This design was run with modified .lib files in place of the original ASAP7 PDK's. Gate delays, capacitances and power were changed (see the excerpt below), so these are not the results of the original ASAP7. The PDK's .lef, .gds and wire RC files are unchanged.

File: src/rtl/adc_spi_responder_if.sv
// ---------------------------------------------------------------------------
// adc_spi_responder_if
//   Four-wire link between the ADC reader and the emulated 8-channel ADC.
//
//   Signals:
//     ADC_CS_N  frame select, low while a frame is active
//     ADC_SCLK  serial clock; idles low, config sampled on its rising edge
//     ADC_DIN   config bits toward the converter, MSB first
//     ADC_DOUT  conversion bits from the converter, MSB first,
//               changed after each SCLK falling edge
//
//   Modports:
//     master  the reader side (drives CS_N/SCLK/DIN, receives DOUT)
//     slave   the converter side (receives CS_N/SCLK/DIN, drives DOUT)
// ---------------------------------------------------------------------------
interface adc_spi_responder_if;
  logic ADC_CS_N;
  logic ADC_SCLK;
  logic ADC_DIN;
  logic ADC_DOUT;

  modport master (
    output ADC_CS_N,
    output ADC_SCLK,
    output ADC_DIN,
    input  ADC_DOUT
  );

  modport slave (
    input  ADC_CS_N,
    input  ADC_SCLK,
    input  ADC_DIN,
    output ADC_DOUT
  );
endinterface

File: src/rtl/adc_spi_responder.sv
// ---------------------------------------------------------------------------
// adc_spi_responder
//   Emulates the on-board 8-channel 12-bit SPI ADC so the capture path can be
//   exercised without an analog front end. Each frame returns the data of the
//   channel chosen by the previous frame's config word, the same pipelined
//   behaviour as the real converter.
//
//   Ports:
//     clock        system clock, all logic on its rising edge
//     reset_n      asynchronous active-low reset
//     spi          adc_spi_responder_if.slave (CS_N, SCLK, DIN in; DOUT out);
//                  the pins are asynchronous to clock and get synchronized
//     ch_data      flat channel data, CHn in bits [n*CH_W +: CH_W]
//     cur_ch       channel returned by the current or next frame
//     frame_done   one-cycle pulse when a full frame ends with CS_N rising
//     frame_abort  one-cycle pulse when CS_N rises before the last bit
//
//   Config word (MSB first): S/D, O/S, S1, S0, UNI, SLP.
//     cur_ch = {S1, S0, O/S}; S/D=0 forces the returned data to zero;
//     SLP is ignored.
//
//   Build option ADC_RESP_BIPOLAR_EN:
//     defined   - a committed UNI=0 flips the data MSB, turning offset
//                 binary into two's complement
//     undefined - UNI is stored but data is always returned as is
// ---------------------------------------------------------------------------
module adc_spi_responder #(
  parameter int CH_W = 12,
  parameter int NCH  = 8
) (
  input  logic                clock,
  input  logic                reset_n,
  adc_spi_responder_if.slave  spi,
  input  logic [NCH*CH_W-1:0] ch_data,
  output logic [2:0]          cur_ch,
  output logic                frame_done,
  output logic                frame_abort
);

  localparam int         CNT_W     = $clog2(CH_W + 1);
  localparam int         CFG_W     = 6;
  localparam logic [5:0] CFG_RESET = 6'b100010;

  typedef enum logic [1:0] {
    IDLE,
    SHIFT,
    HOLD
  } state_t;

  state_t            state, state_next;
  logic [CH_W-1:0]   shift_reg, shift_reg_next;
  logic [CNT_W-1:0]  bit_cnt, bit_cnt_next;
  logic [CFG_W-1:0]  cfg_sr, cfg_sr_next;
  logic [CFG_W-1:0]  cfg_reg, cfg_next;
  logic              dout, dout_next;
  logic              done_next, abort_next;
  logic [CH_W-1:0]   snap;

  // Two sync stages plus one history stage for the edge-carrying pins.
  // CS_N resets high and SCLK low (their idle levels) so no false edge is
  // seen right after reset release.
  logic [2:0] cs_pipe;
  logic [2:0] sclk_pipe;
  logic [1:0] din_pipe;

  always_ff @(posedge clock or negedge reset_n) begin
    if (!reset_n) begin
      cs_pipe   <= 3'b111;
      sclk_pipe <= 3'b000;
      din_pipe  <= 2'b00;
    end else begin
      cs_pipe   <= {cs_pipe[1:0], spi.ADC_CS_N};
      sclk_pipe <= {sclk_pipe[1:0], spi.ADC_SCLK};
      din_pipe  <= {din_pipe[0], spi.ADC_DIN};
    end
  end

  logic cs_fall, cs_rise, sclk_rise, sclk_fall, din_s;

  assign cs_fall   =  cs_pipe[2]   & ~cs_pipe[1];
  assign cs_rise   = ~cs_pipe[2]   &  cs_pipe[1];
  assign sclk_rise = ~sclk_pipe[2] &  sclk_pipe[1];
  assign sclk_fall =  sclk_pipe[2] & ~sclk_pipe[1];
  assign din_s     =  din_pipe[1];

  // Channel decode from the committed config: {S1, S0, O/S}.
  assign cur_ch = {cfg_reg[3], cfg_reg[2], cfg_reg[4]};

  // Word loaded into the shift register at the start of a frame.
  // A differential selection always reads as zero.
  always_comb begin
    snap = ch_data[int'(cur_ch)*CH_W +: CH_W];
`ifdef ADC_RESP_BIPOLAR_EN
    if (!cfg_reg[1]) begin
      snap = snap ^ {1'b1, {(CH_W-1){1'b0}}};
    end
`endif
    if (!cfg_reg[5]) begin
      snap = '0;
    end
  end

  // SLP never matters, and UNI only matters with the bipolar option.
  logic unused_cfg;
`ifdef ADC_RESP_BIPOLAR_EN
  assign unused_cfg = cfg_reg[0];
`else
  assign unused_cfg = ^{cfg_reg[1], cfg_reg[0]};
`endif

  // State and datapath registers.
  always_ff @(posedge clock or negedge reset_n) begin
    if (!reset_n) begin
      state       <= IDLE;
      shift_reg   <= '0;
      bit_cnt     <= '0;
      cfg_sr      <= '0;
      cfg_reg     <= CFG_RESET;
      dout        <= 1'b0;
      frame_done  <= 1'b0;
      frame_abort <= 1'b0;
    end else begin
      state       <= state_next;
      shift_reg   <= shift_reg_next;
      bit_cnt     <= bit_cnt_next;
      cfg_sr      <= cfg_sr_next;
      cfg_reg     <= cfg_next;
      dout        <= dout_next;
      frame_done  <= done_next;
      frame_abort <= abort_next;
    end
  end

  // Next-state and datapath logic. The config is committed only when CS_N
  // rises after all CH_W rising edges; an early rise throws away the
  // partially shifted config and keeps the previous channel.
  always_comb begin
    state_next     = state;
    shift_reg_next = shift_reg;
    bit_cnt_next   = bit_cnt;
    cfg_sr_next    = cfg_sr;
    cfg_next       = cfg_reg;
    dout_next      = dout;
    done_next      = 1'b0;
    abort_next     = 1'b0;

    case (state)
      IDLE: begin
        dout_next = 1'b0;
        if (cs_fall) begin
          shift_reg_next = snap;
          dout_next      = snap[CH_W-1];
          bit_cnt_next   = '0;
          cfg_sr_next    = '0;
          state_next     = SHIFT;
        end
      end

      SHIFT: begin
        if (cs_rise) begin
          dout_next  = 1'b0;
          state_next = IDLE;
          if (bit_cnt == CNT_W'(CH_W)) begin
            cfg_next  = cfg_sr;
            done_next = 1'b1;
          end else begin
            abort_next = 1'b1;
          end
        end else if (bit_cnt == CNT_W'(CH_W)) begin
          dout_next  = 1'b0;
          state_next = HOLD;
        end else if (sclk_rise) begin
          if (bit_cnt < CNT_W'(CFG_W)) begin
            cfg_sr_next = {cfg_sr[CFG_W-2:0], din_s};
          end
          bit_cnt_next = bit_cnt + 1'b1;
        end else if (sclk_fall) begin
          shift_reg_next = {shift_reg[CH_W-2:0], 1'b0};
          dout_next      = shift_reg[CH_W-2];
        end
      end

      HOLD: begin
        dout_next = 1'b0;
        if (cs_rise) begin
          cfg_next   = cfg_sr;
          done_next  = 1'b1;
          state_next = IDLE;
        end
      end

      default: begin
        dout_next  = 1'b0;
        state_next = IDLE;
      end
    endcase
  end

  assign spi.ADC_DOUT = dout;

endmodule

File: src/flat_wrapper.sv
// flat-port wrapper written by rule: the top's interface ports become plain ports
module adc_spi_responder_flat 
#(
  parameter int CH_W = 12,
  parameter int NCH  = 8
)
  (clock, reset_n, ch_data, cur_ch, frame_done, frame_abort, spi_ADC_CS_N, spi_ADC_SCLK, spi_ADC_DIN, spi_ADC_DOUT);
  adc_spi_responder_if spi_i ();
  input  logic clock;
  input  logic reset_n;
  input  logic [NCH*CH_W-1:0] ch_data;
  output logic [2:0] cur_ch;
  output logic frame_done;
  output logic frame_abort;
  input wire logic [$bits(spi_i.ADC_CS_N)-1:0] spi_ADC_CS_N;
  input wire logic [$bits(spi_i.ADC_SCLK)-1:0] spi_ADC_SCLK;
  input wire logic [$bits(spi_i.ADC_DIN)-1:0] spi_ADC_DIN;
  output wire logic [$bits(spi_i.ADC_DOUT)-1:0] spi_ADC_DOUT;
  assign spi_i.ADC_CS_N = spi_ADC_CS_N;
  assign spi_i.ADC_SCLK = spi_ADC_SCLK;
  assign spi_i.ADC_DIN = spi_ADC_DIN;
  assign spi_ADC_DOUT = spi_i.ADC_DOUT;
  adc_spi_responder #(.CH_W(CH_W), .NCH(NCH)) u_core (.clock(clock), .reset_n(reset_n), .spi(spi_i), .ch_data(ch_data), .cur_ch(cur_ch), .frame_done(frame_done), .frame_abort(frame_abort));
endmodule
File: config.mk
export PLATFORM = asap7
export DESIGN_NAME = adc_spi_responder_flat
export DESIGN_NICKNAME = d
export VERILOG_FILES = /design/src/rtl/adc_spi_responder_if.sv /design/src/rtl/adc_spi_responder.sv /design/src/flat_wrapper.sv
export SDC_FILE = /design/constraint.sdc
export NUM_CORES = 1
export LEC_CHECK = 0
export ABC_AREA = 1
export BUFFER_PORTS_ARGS = -buffer_cell BUFx2_ASAP7_75t_R
export CAP_MARGIN = 10
export CORE_ASPECT_RATIO = 0.7
export CORE_MARGIN = 1
export CORE_UTILIZATION = 50
export CORNER = TC
export CTS_BUF_LIST = BUFx2_ASAP7_75t_R BUFx4_ASAP7_75t_R BUFx8_ASAP7_75t_R
export CTS_CLUSTER_SIZE = 24
export DETAILED_ROUTE_END_ITERATION = 12
export GPL_ROUTABILITY_DRIVEN = 0
export GPL_TIMING_DRIVEN = 0
export PLACE_DENSITY = 0.8
export SETUP_SLACK_MARGIN = 50.0
export SYNTH_ARGS = -nofsm -noshare
export SYNTH_HDL_FRONTEND = slang
export SYNTH_SLANG_ARGS = --single-unit
export TC_NLDM_LIB_FILES = /design/modified/asap7sc7p5t_AO_RVT_TT_nldm_211120.lib /design/modified/asap7sc7p5t_INVBUF_RVT_TT_nldm_220122.lib /design/modified/asap7sc7p5t_OA_RVT_TT_nldm_211120.lib /design/modified/asap7sc7p5t_SIMPLE_RVT_TT_nldm_211120.lib /design/modified/asap7sc7p5t_SEQ_RVT_TT_nldm_220123.lib
File: constraint.sdc
# times in ps, capacitances in fF
create_clock -name clock -period 260 [get_ports clock]
set_input_delay 13 -clock clock [delete_from_list [all_inputs] [get_ports clock]]
set_output_delay 13 -clock clock [all_outputs]
set_load 5 [all_outputs]
File: asap7_excerpts/config.mk
# Some lines of asap7/config.mk
# A value set with ?= is a default, which the design's own settings replace.
export DONT_USE_CELLS          = *x1p*_ASAP7* *xp*_ASAP7*
export DONT_USE_CELLS          += SDF* ICG*
export MIN_ROUTING_LAYER       ?= M2
export MIN_CLK_ROUTING_LAYER   ?= M4
export MAX_ROUTING_LAYER       ?= M7
File: asap7_excerpts/tech.lef
# Some lines of asap7/lef/asap7_tech_1x_201209.lef
LAYER M2
  TYPE ROUTING ;
  DIRECTION HORIZONTAL ;
  WIDTH 0.018 ;
  PITCH 0.045 0.036 ;
END M2
LAYER M3
  TYPE ROUTING ;
  DIRECTION VERTICAL ;
  PITCH 0.036 ;
  WIDTH 0.018 ;
END M3
LAYER M4
  TYPE ROUTING ;
  DIRECTION HORIZONTAL ;
  PITCH 0.048 ;
  WIDTH 0.024 ;
END M4
LAYER M5
  TYPE ROUTING ;
  DIRECTION VERTICAL ;
  PITCH 0.048 ;
  WIDTH 0.024 ;
END M5
LAYER M6
  TYPE ROUTING ;
  DIRECTION HORIZONTAL ;
  PITCH 0.064 ;
  WIDTH 0.032 ;
END M6
LAYER M7
  TYPE ROUTING ;
  DIRECTION VERTICAL ;
  PITCH 0.064 ;
  WIDTH 0.032 ;
  TYPE ROUTING ;
  DIRECTION VERTICAL ;
END M7
# Some lines of asap7/lef/asap7sc7p5t_28_R_1x_220121a.lef
SITE asap7sc7p5t
  CLASS CORE ;
  SIZE 0.054 BY 0.270 ;
END asap7sc7p5t
File: asap7_excerpts/setRC.tcl
# Some lines of asap7/setRC.tcl
# kohm/um and fF/um, for estimates until the routed wires are extracted.
set_layer_rc -layer M2 -resistance 4.62311E-02 -capacitance 1.84542E-01
set_layer_rc -layer M3 -resistance 3.63251E-02 -capacitance 1.53955E-01
set_layer_rc -layer M4 -resistance 2.03083E-02 -capacitance 1.89434E-01
set_layer_rc -layer M5 -resistance 1.93005E-02 -capacitance 1.71593E-01
set_layer_rc -layer M6 -resistance 1.18619E-02 -capacitance 1.76146E-01
set_layer_rc -layer M7 -resistance 1.25311E-02 -capacitance 1.47030E-01
set_wire_rc -signal -resistance 3.23151E-02 -capacitance 1.73323E-01
set_wire_rc -clock -resistance 5.13971E-02 -capacitance 1.44549E-01
File: asap7_excerpts/modified/cells.lib
/* Modified .lib (not the original ASAP7 values) */
/* An excerpt, not the whole library; the values are the modified ones that the flow read. Cells:
   for some kinds of gate, the type with the most instances after synthesis of the first run. It
   also covers part of the worst setup path after layout of the first run. Some of that path's arcs
   have their delay table, with only the index points near the path's slews and loads. Further
   tables are examples, with their first few index points only. All files have the units and
   conditions of the first. Other cells, attributes and tables are omitted. */
/* /design/modified/asap7sc7p5t_AO_RVT_TT_nldm_211120.lib (modified) */
library (asap7sc7p5t_AO_RVT_TT_nldm_211120) {
  delay_model : table_lookup;
  capacitive_load_unit (1,ff);
  leakage_power_unit : "1pW";
  time_unit : "1ps";
  voltage_unit : "1V";
  nom_voltage : 0.7;
  lu_table_template (delay_template_7x7_x1) {
    variable_1 : input_net_transition;
    variable_2 : total_output_net_capacitance;
  }
  cell (AOI21x1_ASAP7_75t_R) {
    area : 0.11664;
    leakage_power () {
      value : 77.445;
    }
    pin (Y) {
      direction : output;
      function : "(!A1 * !B) + (!A2 * !B)";
      max_capacitance : 23.04;
      timing () {
        related_pin : "A1";
        timing_sense : negative_unate;
        timing_type : combinational;
        cell_rise (delay_template_7x7_x1) {
          index_1 ("5, 10");
          index_2 ("0.36, 0.72");
          values ( \
            "8.88191, 10.5429", \
            "10.2376, 11.8829" \
          );
        }
      }
    }
    pin (A1) {
      direction : input;
      capacitance : 1.2794;
    }
    pin (A2) {
      direction : input;
      capacitance : 1.10778;
    }
    pin (B) {
      direction : input;
      capacitance : 1.30453;
    }
  }
}
/* /design/modified/asap7sc7p5t_INVBUF_RVT_TT_nldm_220122.lib (modified) */
library (asap7sc7p5t_INVBUF_RVT_TT_nldm_211120) {
  lu_table_template (delay_template_7x7_x1) {
    variable_1 : input_net_transition;
    variable_2 : total_output_net_capacitance;
  }
  cell (BUFx2_ASAP7_75t_R) {
    area : 0.0729;
    leakage_power () {
      value : 77.7628;
    }
    pin (Y) {
      direction : output;
      function : "A";
      max_capacitance : 92.16;
    }
    pin (A) {
      direction : input;
      capacitance : 0.534279;
    }
  }
  cell (BUFx3_ASAP7_75t_R) {
    area : 0.08748;
    pin (Y) {
      direction : output;
      function : "A";
      max_capacitance : 92.16;
      timing () {
        related_pin : "A";
        timing_sense : positive_unate;
        timing_type : combinational;
        cell_rise (delay_template_7x7_x1) {
          index_1 ("40, 80");
          index_2 ("1.44, 2.88, 5.76");
          values ( \
            "23.3207, 25.5428, 29.4198", \
            "29.7418, 32.0849, 35.9979" \
          );
        }
      }
    }
    pin (A) {
      direction : input;
      capacitance : 0.62959;
    }
  }
  cell (INVx1_ASAP7_75t_R) {
    area : 0.04374;
    leakage_power () {
      value : 32.23;
    }
    pin (Y) {
      direction : output;
      function : "!A";
      max_capacitance : 46.08;
      timing () {
        related_pin : "A";
        timing_sense : negative_unate;
        timing_type : combinational;
        cell_fall (delay_template_7x7_x1) {
          index_1 ("20, 40");
          index_2 ("0.72, 1.44");
          values ( \
            "7.57958, 10.0307", \
            "9.95175, 13.367" \
          );
        }
      }
    }
    pin (A) {
      direction : input;
      capacitance : 0.737714;
    }
  }
}
/* /design/modified/asap7sc7p5t_OA_RVT_TT_nldm_211120.lib (modified) */
library (asap7sc7p5t_OA_RVT_TT_nldm_211120) {
  lu_table_template (delay_template_7x7_x1) {
    variable_1 : input_net_transition;
    variable_2 : total_output_net_capacitance;
  }
  power_lut_template (power_template_7x7_x1) {
    variable_1 : input_transition_time;
    variable_2 : total_output_net_capacitance;
  }
  cell (OAI21x1_ASAP7_75t_R) {
    area : 0.11664;
    leakage_power () {
      value : 91.0553;
    }
    pin (Y) {
      direction : output;
      function : "(!A1 * !A2) + (!B)";
      max_capacitance : 46.08;
      timing () {
        related_pin : "A2";
        timing_sense : negative_unate;
        timing_type : combinational;
        cell_fall (delay_template_7x7_x1) {
          index_1 ("10, 20");
          index_2 ("0.72, 1.44, 2.88");
          values ( \
            "10.2484, 12.6088, 17.2582", \
            "12.4534, 15.1179, 19.9947" \
          );
        }
      }
      internal_power () {
        related_pin : "B";
        when : "(!A1 * A2)";
        rise_power (power_template_7x7_x1) {
          index_1 ("5, 10");
          index_2 ("0.72, 1.44");
          values ( \
            "0.295814, 0.298991", \
            "0.287197, 0.292952" \
          );
        }
      }
    }
    pin (A1) {
      direction : input;
      capacitance : 0.923292;
    }
    pin (A2) {
      direction : input;
      capacitance : 0.790573;
    }
    pin (B) {
      direction : input;
      capacitance : 1.03807;
    }
  }
}
/* /design/modified/asap7sc7p5t_SIMPLE_RVT_TT_nldm_211120.lib (modified) */
library (asap7sc7p5t_SIMPLE_RVT_TT_nldm_211120) {
  lu_table_template (delay_template_7x7_x1) {
    variable_1 : input_net_transition;
    variable_2 : total_output_net_capacitance;
  }
  power_lut_template (power_template_7x7_x1) {
    variable_1 : input_transition_time;
    variable_2 : total_output_net_capacitance;
  }
  cell (AND2x2_ASAP7_75t_R) {
    area : 0.08748;
    leakage_power () {
      value : 134.807;
    }
    pin (Y) {
      direction : output;
      function : "(A * B)";
      max_capacitance : 92.16;
    }
    pin (A) {
      direction : input;
      capacitance : 0.536492;
    }
    pin (B) {
      direction : input;
      capacitance : 0.584217;
    }
  }
  cell (AND2x4_ASAP7_75t_R) {
    area : 0.1458;
    pin (Y) {
      direction : output;
      function : "(A * B)";
      max_capacitance : 184.32;
      timing () {
        related_pin : "A";
        timing_sense : positive_unate;
        timing_type : combinational;
        cell_fall (delay_template_7x7_x1) {
          index_1 ("5, 10, 20, 40");
          index_2 ("2.88, 5.76, 11.52");
          values ( \
            "14.6618, 17.0039, 21.0172", \
            "15.9893, 18.3362, 22.3508", \
            "18.8095, 21.1697, 25.1634", \
            "23.8987, 26.2571, 30.3232" \
          );
        }
      }
    }
    pin (A) {
      direction : input;
      capacitance : 1.13533;
    }
    pin (B) {
      direction : input;
      capacitance : 1.09492;
    }
  }
  cell (NAND2x1_ASAP7_75t_R) {
    area : 0.08748;
    leakage_power () {
      value : 39.2313;
    }
    pin (Y) {
      direction : output;
      function : "(!A) + (!B)";
      max_capacitance : 46.08;
    }
    pin (A) {
      direction : input;
      capacitance : 1.18822;
    }
    pin (B) {
      direction : input;
      capacitance : 1.1884;
    }
  }
  cell (NAND2x2_ASAP7_75t_R) {
    area : 0.1458;
    pin (Y) {
      direction : output;
      function : "(!A) + (!B)";
      max_capacitance : 92.16;
      timing () {
        related_pin : "A";
        timing_sense : negative_unate;
        timing_type : combinational;
        cell_rise (delay_template_7x7_x1) {
          index_1 ("5, 10");
          index_2 ("1.44, 2.88, 5.76");
          values ( \
            "9.89568, 12.8103, 18.2971", \
            "11.5214, 14.3964, 20.0544" \
          );
        }
      }
    }
    pin (A) {
      direction : input;
      capacitance : 2.30646;
    }
    pin (B) {
      direction : input;
      capacitance : 2.44742;
    }
  }
  cell (NOR2x1_ASAP7_75t_R) {
    area : 0.08748;
    leakage_power () {
      value : 44.3139;
    }
    pin (Y) {
      direction : output;
      function : "(!A * !B)";
      max_capacitance : 46.08;
      timing () {
        related_pin : "A";
        timing_sense : negative_unate;
        timing_type : combinational;
        cell_rise (delay_template_7x7_x1) {
          index_1 ("5, 10, 20");
          index_2 ("0.72, 1.44");
          values ( \
            "12.2499, 15.953", \
            "14.2345, 17.9669", \
            "17.3855, 21.5386" \
          );
        }
      }
      internal_power () {
        related_pin : "B";
        rise_power (power_template_7x7_x1) {
          index_1 ("5, 10, 20");
          index_2 ("0.72, 1.44");
          values ( \
            "0.2258, 0.230225", \
            "0.218641, 0.225451", \
            "0.213726, 0.217355" \
          );
        }
      }
    }
    pin (A) {
      direction : input;
      capacitance : 0.911238;
    }
    pin (B) {
      direction : input;
      capacitance : 0.925634;
    }
  }
  cell (OR2x2_ASAP7_75t_R) {
    area : 0.08748;
    leakage_power () {
      value : 118.647;
    }
    pin (Y) {
      direction : output;
      function : "(A) + (B)";
      max_capacitance : 92.16;
      timing () {
        related_pin : "A";
        timing_sense : positive_unate;
        timing_type : combinational;
        cell_rise (delay_template_7x7_x1) {
          index_1 ("5, 10, 20");
          index_2 ("1.44, 2.88");
          values ( \
            "16.2604, 19.2253", \
            "17.8108, 20.7898", \
            "20.7702, 23.7107" \
          );
        }
      }
    }
    pin (A) {
      direction : input;
      capacitance : 0.46618;
    }
    pin (B) {
      direction : input;
      capacitance : 0.479103;
    }
  }
  cell (TIEHIx1_ASAP7_75t_R) {
    area : 0.04374;
    leakage_power () {
      value : 0.640088;
    }
    pin (H) {
      direction : output;
      function : "1";
    }
  }
}
/* /design/modified/asap7sc7p5t_SEQ_RVT_TT_nldm_220123.lib (modified) */
library (asap7sc7p5t_SEQ_RVT_TT_nldm_220123) {
  lu_table_template (delay_template_7x7) {
    variable_1 : input_net_transition;
    variable_2 : total_output_net_capacitance;
  }
  power_lut_template (passive_power_template_7x1) {
    variable_1 : input_transition_time;
  }
  cell (DFFASRHQNx1_ASAP7_75t_R) {
    area : 0.37908;
    leakage_power () {
      value : 158.705;
    }
    pin (QN) {
      direction : output;
      function : "IQN";
      max_capacitance : 46.08;
      timing () {
        related_pin : "CLK";
        timing_sense : non_unate;
        timing_type : rising_edge;
        cell_fall (delay_template_7x7) {
          index_1 ("10, 20");
          index_2 ("2.88, 5.76");
          values ( \
            "82.045, 98.0257", \
            "86.0444, 102.028" \
          );
        }
      }
    }
    pin (CLK) {
      direction : input;
      capacitance : 0.41198;
      internal_power () {
        when : "(!D * !RESETN * !SETN * !QN)";
        rise_power (passive_power_template_7x1) {
          index_1 ("5, 10, 20");
          values ( \
            "0.20026, 0.198081, 0.194421" \
          );
        }
      }
    }
    pin (D) {
      direction : input;
      capacitance : 0.499894;
    }
    pin (RESETN) {
      direction : input;
      capacitance : 0.658413;
    }
    pin (SETN) {
      direction : input;
      capacitance : 0.960711;
    }
    ff (IQN,IQNN) {
      clear : "!SETN";
      clocked_on : "CLK";
      next_state : "!D";
      preset : "!RESETN";
    }
  }
}
(results with the modified .lib)
== Word level (Yosys, flattened, before mapping) ==
Index checks and enable logic that the tools add are counted.

* Logic and storage cells: 88
* Flip-flop bits (word level): 40
* Output and inout bits: 6
* Input bits: 101

* $lt $le $gt $ge: 1
* Mux-type cells: 40
* Shift operators: 1
* $mul: 1
* $add $sub $neg: 1
* Equality and inequality tests: 16
* Bitwise gates (word level): 8
* Reduce and logical (&&, ||, !) cells: 9

{| class="wikitable"
|+ Operators with widths
! operator !! number
|-
| 96-bit by 32-bit indexed part select with 12-bit output || 1
|-
| 11-bit 2-to-1 mux || 5
|-
| 6-bit 2-to-1 mux || 8
|-
| 6-bit case mux with 2 select lines || 2
|-
| 11-bit case mux with 2 select lines || 1
|-
| 4-bit 2-to-1 mux || 4
|-
| 2-bit by 1-bit != test with 1-bit output (second input constant) || 7
|-
| 12-bit 2-to-1 mux || 1
|-
| 6-bit AND reduction || 2
|-
| 1-bit 2-to-1 mux || 11
|-
| 2-bit 2-to-1 mux || 4
|-
| 4-bit case mux with 2 select lines || 1
|-
| 2-bit != test (second input constant) || 3
|-
| 2-bit case mux with 3 select lines || 1
|-
| 3-bit by 2-bit multiplier with 5-bit output (second input constant) || 1
|-
| 5-bit AND reduction || 1
|-
| 4-bit by 1-bit adder with 4-bit output (second input constant) || 1
|-
| 1-bit bitwise AND || 4
|-
| 4-bit equality test (second input constant) || 1
|-
| 4-bit by 3-bit less-than comparator with 1-bit output (second input constant) || 1
|-
| 4-bit by 1-bit != test with 1-bit output (second input constant) || 1
|-
| 4-bit by 3-bit != test with 1-bit output (second input constant) || 1
|-
| 1-bit inverter || 4
|-
| 1-bit case mux with 2 select lines || 2
|-
| 8 further kinds || 9
|}

== Longest topological paths before layout ==
Gate-level depths: netlist of the first run.

* Word-level depth: 7
* Gate-level depth with buffers: 9
* Depth with buffers taken out: 7

== Worst setup path before layout of the first run ==
OpenSTA, ideal clock, no wires.

* Kind: register to register
* Start: register u_core.state[0]
* End: register u_core.cfg_sr[0]
* Setup slack: -13.3 ps
* Setup time: 25.8 ps
* Data arrival time: 247.5 ps
* Cell stages (with the launch flop): 9
* Data required time: 234.2 ps
* Cells stage by stage: DFFASRHQNx1 > INVx3 > AND2x6 > AND2x2 > AND2x4 > OAI21x1 > BUFx6f > OAI21x1 > NAND2x2

* Word-level cells in the longest chain between the ends: 3

{| class="wikitable"
|+ Ends and longest elaborated chain
! element !! RTL line !! RTL
|-
| start, declared || adc_spi_responder.sv:50 || <nowiki>state_t state, state_next;</nowiki>
|-
| start signal, assigned || adc_spi_responder.sv:123 || <nowiki>state <= state_next;</nowiki>
|-
| 2-bit by 1-bit equality test with 1-bit output / 2-bit logical NOT (equally long branches) || adc_spi_responder.sv:147 || <nowiki>case (state)</nowiki>
|-
| 2-bit != test (no line), or another cell as far along || n/a ||
|-
| 6-bit AND reduction (no line) || n/a ||
|-
| end signal, assigned || adc_spi_responder.sv:126 || <nowiki>cfg_sr <= cfg_sr_next;</nowiki>
|-
| end, declared || adc_spi_responder.sv:53 || <nowiki>logic [CFG_W-1:0] cfg_sr, cfg_sr_next;</nowiki>
|}

Several ways; a longest one is shown, not always the timed one.
A chain may end at the register's enable or synchronous reset.

== Final worst setup path of the first run ==
* Start: register u_core.state[0]
* End: register u_core.cfg_sr[4]

The elaborated chain is that of the path after synthesis.

== Use of the excerpt's cells after synthesis of the first run ==
{| class="wikitable"
|+ Cells by type
! cell !! number !! area of all instances (um2)
|-
| OAI21x1 || 98 || 11.431
|-
| NOR2x1 || 77 || 6.736
|-
| INVx1 || 54 || 2.362
|-
| DFFASRHQNx1 || 38 || 14.405
|-
| AOI21x1 || 22 || 2.566
|-
| AND2x2 || 20 || 1.750
|-
| BUFx2 || 18 || 1.312
|-
| NAND2x1 || 17 || 1.487
|-
| OR2x2 || 11 || 0.962
|-
| BUFx3 || 6 || 0.525
|-
| NAND2x2 || 4 || 0.583
|-
| AND2x4 || 2 || 0.292
|-
| TIEHIx1 || 1 || 0.044
|-
| other types (15) || 61 || 6.299
|-
| total || 429 || 50.753
|}

== Slew, load and delay along the final worst setup path of the first run ==
With extracted wires. A load is pins plus wire; the timer also models wire resistance, so a delay can differ from the table's value at that load.

* Kind: register to register
* Clock arrival at the launching flip-flop: 49.7 ps

{| class="wikitable"
|+ Arc by arc
! cell !! arc !! edges !! input wire delay (ps) !! input transition (ps) !! fanout !! load (fF) !! cell delay (ps) !! output arrival (ps)
|-
| DFFASRHQNx1 || CLK->QN || rise->fall || 0.0 || 19.4 || 2 || 3.20 || 87.4 || 137.1
|-
| BUFx3 || A->Y || fall->fall || 0.1 || 48.6 || 3 || 3.40 || 30.0 || 167.2
|-
| AND2x4 || A->Y || fall->fall || 0.6 || 13.0 || 2 || 3.81 || 17.3 || 185.1
|-
| NAND2x2 || A->Y || fall->rise || 0.7 || 9.4 || 2 || 2.32 || 13.0 || 198.9
|-
| INVx1 || A->Y || rise->fall || 0.2 || 22.2 || 1 || 1.03 || 8.9 || 208.0
|-
| OAI21x1 || A2->Y || fall->rise || 0.1 || 9.5 || 3 || 3.64 || 25.6 || 233.7
|-
| BUFx3 || A->Y || rise->rise || 0.4 || 43.9 || 4 || 3.95 || 27.4 || 261.5
|-
| OAI21x1 || A2->Y || rise->fall || 0.7 || 15.8 || 1 || 1.27 || 13.4 || 275.6
|-
| NAND2x1 || A->Y || fall->rise || 0.1 || 17.3 || 1 || 0.93 || 15.0 || 290.7
|}

* Data arrival time: 290.9 ps
* Data required time: 290.3 ps
* Setup slack: -0.6 ps

(results with the modified .lib)
==> results of run 1 <==
cell usage in the layout (no fill, tap or decap), types with 2 or more instances in the layout:
cell	netlist	layout
AND2x2	20	18
AND2x4	2	4
AND3x1	20	20
AND4x1	6	6
AO21x1	6	6
AOI21x1	22	22
BUFx12f	2	4
BUFx2	18	131
BUFx3	6	27
BUFx4	0	7
BUFx6f	5	19
DFFASRHQNx1	38	38
INVx1	54	50
INVx2	2	5
INVx3	1	2
NAND2x1	17	14
NAND2x2	4	7
NOR2x1	77	74
NOR2x2	1	4
OA21x2	2	2
OAI21x1	98	98
OR2x2	11	11
OR3x1	11	11
TIEHIx1	1	38
routing by layer:
layer | routed length [um] | part of all wire [%]
M2 | 450 | 36
M3 | 537 | 43
M4 | 190 | 15
M5 | 75 | 6.0
M6 | 0 | 0
M7 | 0 | 0
critical path: cells and delay by family (launching register included):
family	cells	cell delay, ps
buffers and inverters	3	66
DFF	1	87
AOI/OAI and AO/OA	2	39
and+or+nand+nor	3	45
cells by family after synthesis:
kind of cell | synth area share [%]
and+or+nand+nor | 30.7
AOI/OAI and AO/OA | 29.5
buffers and inverters | 11.3
DFF | 28.4
other | 0.0862
power breakdown:
group | switching, mW | total (mW) | internal (mW)
Sequential | 0.0221 | 0.161 | 0.139
Clock | 0.0553 | 0.0971 | 0.0418
Combinational | 0.152 | 0.254 | 0.102
Total | 0.229 | 0.511 | 0.282
through the flow:
step | cells | hold slack, ps
after detailed placement | 632 | 15.1
after floorplan | 466 | -18.7
after global routing | 685 | 2.33
final | 685 | 3.20
after CTS | 683 | 2.84
after global placement | 632 | 15.0
area by class of cell:
type | instances | area (um2) | area share, %
clock inverters | 1 | 0.0583 | 0.0854
repair buffers | 151 | 12.0 | 17.6
flip-flops and latches | 38 | 14.4 | 21.1
plain buffers | 32 | 3.97 | 5.81
tie cells | 38 | 1.66 | 2.43
multi-input cells | 301 | 31.0 | 45.4
clock buffers | 7 | 0.758 | 1.11
well taps | 60 | 1.75 | 2.56
inverters | 57 | 2.65 | 3.89
worst max-delay path by stage:
stage / from / end / slack (ps) / cells after the start
final: u_core.state[0] / u_core.cfg_sr[4] / -0.6 / 8
after global routing: u_core.state[0] / u_core.cfg_sr[0] / -5 / 8
after CTS: u_core.state[0] / u_core.shift_reg[6] / 3 / 8
after detailed placement: u_core.state[0] / u_core.cfg_sr[0] / -32 / 7
after global placement: u_core.state[0] / u_core.cfg_sr[0] / -28 / 7
after floorplan: u_core.state[0] / u_core.cfg_sr[0] / -10 / 8
timing repair:
item,4_1_cts,5_1_grt
setup endpoints to repair,32,32
gates cloned,3,1
hold endpoints to repair,38,0
hold buffers,15,0
pin swaps,6,3
gates resized for setup,32,6
setup buffers,25,1
==> impl_results.md, run 1 <==
- Worst setup EP type: register
- Worst path max stage delay: 87 ps
- Floorplan row count: 30
- Clock Tree Root: BUFx4
- M3 global-route usage: 18.4%
- CTS tree: done
- Final setup skew: 3.89 ps
- Crit path kind: reg2reg
- Final nets: 725
- Worst vdd ir: 2600 uV
- Synth unique cells: 28
- M4 usage: under 10%
- Die Ht: 10.4 um
- DR vias: approximately 4400
- Inserted Clock Buffers: 5
- Register-to-register setup slack: -0.6 ps
- Most used routing layer: M2
- TNS Setup: -0.797 ps
- Endpoints failing setup: 2
- Netlist Area Pre-Place: 50.8 um2
- Worst slew pin tran: 136 ps
- DP Worst Slack: -32.2 ps
- FILL cells: 502
- DRT antenna net count: 0
- Largest net degree at the start of global routing: 35
- Clock-pin slew on the worst setup and hold paths: 20 ps
- Status: finished, violations left
- Period minus WS final: 261 ps
- RSZ-0062 raised after global routing: true
- Post-synthesis average cell area: 0.118 um2
- Syn Inst Count: approximately 430
- Post-synth top flop: DFFASRHQNx1
- HP Class: in2reg
- Tot Pwr: about 510 uW
- Critical Path AT: between 200 and 300 ps
- Failing checks: setup timing
- Area share of the largest cell type after synthesis: 28.4%
- Max_slew headroom: 57.5%
- Starting Density: 52.3%
- Critical-path cell list: BUFx3, AND2x4, NAND2x2, INVx1, OAI21x1, BUFx3, OAI21x1, NAND2x1
- Area delta synth->final: 34.5%
- First-pass GRT wire length: 1960 um
- Worst Hold Path Cells: 4
- Layout cell share with drive strength beyond 1: between 30 and 40%
- Power Density: 7490 nW/um2
- Max reg flops: 11
- M2 usage: 24.6%
- CTS sink cnt: 38
- Final WL: 1250 um
- GRT Total Usage: 10.5%
- Vias in the first global route: between 4000 and 5000
- Die W: 14.0 um
- Sequential area share after synthesis: around 28%
- Worst-path maximum fanout: 4
- Maximum clock path buffer count: 2
- Crit start category: register
- Worst R2R Path Depth: 8
- Max Slew Vio Count: 0
- FF-to-FF End: u_core.cfg_sr[4]
- Hold path startpoint: spi_ADC_SCLK
- Yosys warns: 1
- Post-DP HPWL: 953 um
- Total core area: roughly 100 um2
- GR Overflow Total: 0
- Hold Path Sink: u_core.sclk_pipe[0]
- Htree depth: 2
- Detailed Routing Iterations Pass 1: 3
- Drt via density: 6.39
- Critical Path RT: 290 ps
- Die area: 146 um2
- Pleak: 38.7 nW
- Synth top cells by count: 98 x OAI21x1, 77 x NOR2x1, 54 x INVx1
- Finished Core Util: 70.3%
- Mean routed wirelength per cell: between 1.5 and 2 um
- Placed inst area: 62.2 um2
- # IOs: about 110
- Port bufs: 106
- Final WS setup: -0.589 ps
- Antenna Cells: 0
- Most common cell in the netlist: OAI21x1
- Synth async-reset ratio: 100%
- Post-synthesis register bit count: 38
- Final hold vios: 0
- R2r startpoint: u_core.state[0]
- Slowest CP cell: DFFASRHQNx1
- Post-route cell area: 68.3 um2
- DRC: 0
- Number of DRC markers in iteration 0: 59
- Clk Latency, worst-skew pair: 52 ps
- Final Cycle Share: 100%
- Synth area leader: DFFASRHQNx1
- Number of max-cap violations: 0
- Max Freq: roughly 3800 MHz
- Synth top area cells: DFFASRHQNx1 28%, OAI21x1 23%, NOR2x1 13%, AOI21x1 5.1%, INVx1 4.7%
Power figures use the tool's default switching activity.
==> run 2, diff against run 1 <==
Settings changed: SKIP_CTS_REPAIR_TIMING set to 1.
(results with the modified .lib)
==> run 2 against run 1 <==
Flip-flop and latch count stayed put; largest power group unchanged; final cell count is 0.29% higher; global-route usage is 0.82 points lower; largest cell class unchanged; clock power is 1% lower; highest routed layer unchanged; the flow still finishes with violations (setup timing); critical endpoint is now u_core.bit_cnt[1]; hold slack better by 0.17 ps; register-to-register slack worse by 19 ps.
==> impl_results.md, run 2 (same netlist as run 1, synthesis figures left out) <==
- Status: finished, violations left
- Failing checks: setup timing
- DR vias: 4483 (+2.4%)
- Worst Hold Path Cells: 4 (unchanged)
- Number of DRC markers in iteration 0: 97 (+64%)
- # IOs: 107 (unchanged)
- Max reg flops: 11 (unchanged)
- Total core area: 97.1 um2 (unchanged)
- Max Slew Vio Count: 0 (unchanged)
- Final setup skew: 2.83 ps (-1.06 ps)
- Post-DP HPWL: 953 um (unchanged)
- RSZ-0062 raised after global routing: true
- DP Worst Slack: -32.2 ps (unchanged)
- Critical Path AT: 310 ps (+19 ps)
- GRT Total Usage: 9.70% (-0.82 points)
- Clock Tree Root: BUFx4
- Crit start category: register
- DRC: 0 (unchanged)
- Tot Pwr: 513 uW (+0.23%)
- CTS sink cnt: 38 (unchanged)
- Floorplan row count: 30 (unchanged)
- Area delta synth->final: 34.6% (about the same)
- Mean routed wirelength per cell: 1.86 um (+1.4%)
- Power Density: 7500 nW/um2 (+0.14%)
- HP Class: in2reg
- Die W: 14.0 um (unchanged)
- GR Overflow Total: 0 (unchanged)
- CTS tree: done
- Final Cycle Share: 107% (+7.2 points)
- Clk Latency, worst-skew pair: 51 ps (about the same)
- Worst slew pin tran: 118 ps (-18.0 ps)
- Crit path kind: reg2reg
- Number of max-cap violations: 0 (unchanged)
- Final hold vios: 0 (unchanged)
- Pleak: 38.5 nW (-0.47%)
- Worst setup EP type: register
- Drt via density: 6.53 (+2.1%)
- Final nets: 727 (+0.28%)
- Critical Path RT: 291 ps (about the same)
- Die area: 146 um2 (unchanged)
- Antenna Cells: 0 (unchanged)
- Worst vdd ir: 2620 uV (+0.78%)
- Detailed Routing Iterations Pass 1: 2 (-1)
- Vias in the first global route: 3875 (-6.8%)
- Layout cell share with drive strength beyond 1: 39.4% (-0.13 points)
- Starting Density: 52.3% (unchanged)
- Final WL: 1280 um (+1.7%)
- Finished Core Util: 70.4% (about the same)
- Worst R2R Path Depth: 7 (-1)
- Most frequent cells in the layout: 131 x BUFx2, 98 x OAI21x1, 74 x NOR2x1
- First-pass GRT wire length: 1820 um (-7.3%)
- Max_slew headroom: 63.1% (+5.6 points)
- Die Ht: 10.4 um (unchanged)
- Final WS setup: -19.3 ps (-18.8 ps)
- Htree depth: 2 (unchanged)
- Max Freq: 3580 MHz (-6.7%)
- Inserted Clock Buffers: 5 (unchanged)
- Port bufs: 106 (unchanged)
- DRT antenna net count: 0 (unchanged)
- Endpoints failing setup: 23 (+21)
- Largest net degree at the start of global routing: 39 (+11%)
- Clock-pin slew on the worst setup and hold paths: 19 ps (about the same)
- Leading cell type in the layout, fill and taps excluded: BUFx2
- Worst-path maximum fanout: 6 (+2)
- Period minus WS final: 279 ps (+18.8 ps)
- Maximum clock path buffer count: 2 (unchanged)
==> run 2: path summary, 6_finish.rpt <==
check	endpoint	slack, ps	startpoint
worst max-delay path	u_core.bit_cnt[1]	-19	u_core.state[0]
worst min-delay path	u_core.sclk_pipe[0]	3	spi_ADC_SCLK
worst max register to register	u_core.bit_cnt[1]	-19	u_core.state[0]
worst min register to register	u_core.sclk_pipe[1]	53	u_core.sclk_pipe[0]
max in group asynchronous	u_core.shift_reg[1]	198	reset_n
min in group asynchronous	u_core.state[0]	11	reset_n
==> run 2: area by class of cell <==
cell class                      instances  area, um2
Clock buffer                            7      0.758
Fill cell                             514       28.8
Tie cell                               38       1.66
Timing Repair Buffer                  153       12.2
Tap cell                               60       1.75
Multi-Input combinational cell        301       30.9
Buffer                                 32       3.95
Sequential cell                        38       14.4
Clock inverter                          1     0.0583
Inverter                               57       2.68
==> run 2: power by group <==
| part | internal, mW | switching [mW] |
|---|---|---|
| combinational | 0.104 | 0.149 |
| sequential | 0.139 | 0.0243 |
| clock | 0.0418 | 0.0543 |
==> run 2: through the flow <==
step | setup TNS (ps) | area, um2 | instances | hold slack (ps)
after floorplan | -111 | 52.7 | 466 | -18.7
after global placement | -444 | 62.2 | 632 | 15.0
after detailed placement | -553 | 62.2 | 632 | 15.1
after CTS | -481 | 63.0 | 640 | -42.6
after global routing | -325 | 68.3 | 687 | 2.28
final | -219 | 68.3 | 687 | 3.36
==> run 2: metal layers <==
layer,track usage (%),wire (um)
M6,0,0
M2,23.5,436
M5,4.10,75
M4,4.43,215
M7,0,0
M3,16.1,548
==> run 2: worst max-delay path: stages, from the launching register on <==
cell	delay, ps
DFFASRHQNx1	94
INVx3	17
NAND2x2	21
AO21x2	33
OAI21x1	31
BUFx3	31
BUFx3	18
OAI21x1	12
==> run 3, diff against run 2 <==
Settings changed: CORE_ASPECT_RATIO 0.7 to 1.25, CORE_UTILIZATION 50 to 40, PLACE_DENSITY 0.8 to 0.67.
(results with the modified .lib)
==> run 3 against run 2 <==
The flow still finishes with violations (setup timing); register-to-register slack better by 14 ps; fmax increased by 5.3%; flip-flop and latch count unchanged; critical path depth rose by 1; sequential share of layout area shrank 0.67 points; utilization down 14 points; non-clock buffer count increased by 2; critical path type unchanged; highest routed layer unchanged.
==> impl_results.md, run 3 (same netlist as run 1, synthesis figures left out) <==
- Status: finished, violations left
- Failing checks: setup timing
- Finished Core Util: 56.6% (-14 points)
- Final WL: 1300 um (+2.3%)
- DP Worst Slack: -31.6 ps (+0.648 ps)
- CP dominant cell by count: AOI21x1
- Critical-path cell list: INVx3, AND2x6, NAND2x2, OAI21x1, BUFx6f, BUFx12f, AOI21x1, AOI21x1
- Critical Path AT: 293 ps (-17 ps)
- Layout cell share with drive strength beyond 1: 40.4% (+0.99 points)
- Starting Density: 40.7% (-12 points)
- Register-to-register setup slack: -5 ps (+14 ps)
- Hold Path Sink: u_core.shift_reg[0]
- Mean routed wirelength per cell: 1.81 um (-2.5%)
- Post-DP HPWL: 978 um (+2.6%)
- Crit start category: register
- Clk Latency, worst-skew pair: 50 ps (about the same)
- GR Overflow Total: 0 (unchanged)
- Worst Hold Path Cells: 5 (+1)
- Port bufs: 106 (unchanged)
- GRT Total Usage: 8.36% (-1.3 points)
- DRC: 0 (unchanged)
- First-pass GRT wire length: 1930 um (+6.4%)
- Final nets: 729 (+0.28%)
- Final setup skew: 2.74 ps (-0.0911 ps)
- Post-route cell area: 70.6 um2 (+3.3%)
- Critical Path RT: 288 ps (-2 ps)
- Clock Tree Root: BUFx4
- Worst R2R Path Depth: 8 (+1)
- Max reg flops: 11 (unchanged)
- Slowest CP cell: DFFASRHQNx1
- Worst setup EP type: register
- Die W: 12.1 um (-14%)
- # IOs: 107 (unchanged)
- Antenna Cells: 0 (unchanged)
- HP Class: in2reg
- Max_slew headroom: 60.0% (-3.2 points)
- Worst-path maximum fanout: 6 (unchanged)
- Pleak: 41.0 nW (+6.4%)
- Placed inst area: 63.1 um2 (+1.5%)
- Drt via density: 6.07 (-7.0%)
- Htree depth: 2 (unchanged)
- Vias in the first global route: 4019 (+3.7%)
- Detailed Routing Iterations Pass 1: 3 (+1)
- Area delta synth->final: 39.1%
- Crit path kind: reg2reg
- Most frequent cells in the layout: 129 x BUFx2, 98 x OAI21x1, 69 x NOR2x1
- Worst path max stage delay: 94 ps (about the same)
- FILL cells: 717 (+39%)
- Worst vdd ir: 2700 uV (+3.1%)
- CTS sink cnt: 38 (unchanged)
- Number of DRC markers in iteration 0: 60 (-38%)
- Power Density: 7170 nW/um2 (-4.5%)
- FF-to-FF End: u_core.shift_reg[2]
- Period minus WS final: 265 ps (-14.1 ps)
- Hold path startpoint: ch_data[72]
- Largest net degree at the start of global routing: 39 (unchanged)
- Number of max-cap violations: 0 (unchanged)
- Maximum clock path buffer count: 2 (unchanged)
- Inserted Clock Buffers: 5 (unchanged)
- DRT antenna net count: 0 (unchanged)
- Die Ht: 14.6 um (+40%)
- CTS tree: done
- Max Slew Vio Count: 0 (unchanged)
- Worst slew pin tran: 128 ps (+10.1 ps)
- Total core area: 125 um2 (+28%)
- Clock-pin slew on the worst setup and hold paths: 20 ps (about the same)
- Endpoints failing setup: 11 (-52%)
- Final WS setup: -5.21 ps (+14.1 ps)
- Final Cycle Share: 102% (-5.4 points)
- Die area: 176 um2 (+20%)
- R2r startpoint: u_core.state[0]
- DR vias: 4375 (-2.4%)
- Final hold vios: 0 (unchanged)
- RSZ-0062 raised after global routing: true
- Leading cell type in the layout, fill and taps excluded: BUFx2
- Fin Hold WS: 3.70 ps (+0.338 ps)
- Max Freq: 3770 MHz (+5.3%)
- Floorplan row count: 46 (+53%)
==> run 3: cell count changes in the layout (fill, tap and decap cells not counted) <==
| cell | previous run | this run |
|---|---|---|
| BUFx3 | 31 | 32 |
| BUFx2 | 131 | 129 |
| AND2x4 | 3 | 5 |
| AND2x2 | 19 | 17 |
| NOR2x2 | 4 | 9 |
| NOR2x1 | 74 | 69 |
| BUFx6f | 15 | 16 |
| BUFx4f | 2 | 1 |
| BUFx4 | 7 | 6 |
| BUFx12f | 5 | 9 |
==> run 3: where the power goes <==
group	total [mW]	internal [mW]	switching, mW	leakage, nW
Combinational	0.249	0.101	0.148	37.1
Sequential	0.162	0.139	0.0238	3.39
Clock	0.0945	0.0418	0.0527	0.547
Total	0.506	0.281	0.225	41.0
==> run 3: how the worst max path moves through the flow <==
stage,from,end,slack [ps],cells after the start
6_report,u_core.state[0],u_core.shift_reg[2],-5,8
5_1_grt,u_core.state[0],u_core.shift_reg[2],-15,8
4_1_cts,u_core.state[0],u_core.cfg_sr[0],-34,7
3_5_place_dp,u_core.state[0],u_core.cfg_sr[0],-32,7
3_3_place_gp,u_core.state[0],u_core.cfg_sr[0],-29,7
2_1_floorplan,u_core.state[0],u_core.cfg_sr[0],-10,8
==> run 3: worst max-delay path, delay by kind of cell, from the launching register on <==
kind | cells | cell delay [ps]
buf+inv | 3 | 63
flops | 1 | 94
simple gates | 2 | 33
compound gates | 3 | 51
==> run 3: area by class of cell <==
cell class	instances	area [um2]	share of cell area, %
multi-input combinational	301	31.3	44.3
sequential	38	14.4	20.4
timing repair buffer	155	12.9	18.2
buffer	32	4.17	5.91
inverter	57	2.68	3.80
tap	92	2.68	3.80
tie	38	1.66	2.35
clock buffer	7	0.758	1.07
clock inverter	1	0.0583	0.0826
==> run 3: metal layers <==
layer / up-vias / GRT usage [%] / routed length [um]
M1: 1732 / - / -
M6: 0 / 0 / 0
M7: - / 0 / 0
M4: 79 / 2.35 / 101
M3: 211 / 17.9 / 663
M2: 2353 / 17.6 / 456
M5: 0 / 2.61 / 82
==> run 3: metrics by stage <==
stage	instances	TNS, ps	total power, mW
detailed placement	664	-506	0.387
floorplan	466	-111	0.338
CTS	672	-448	0.482
global placement	664	-464	0.382
global route	721	-163	0.529
finish	721	-25.5	0.506
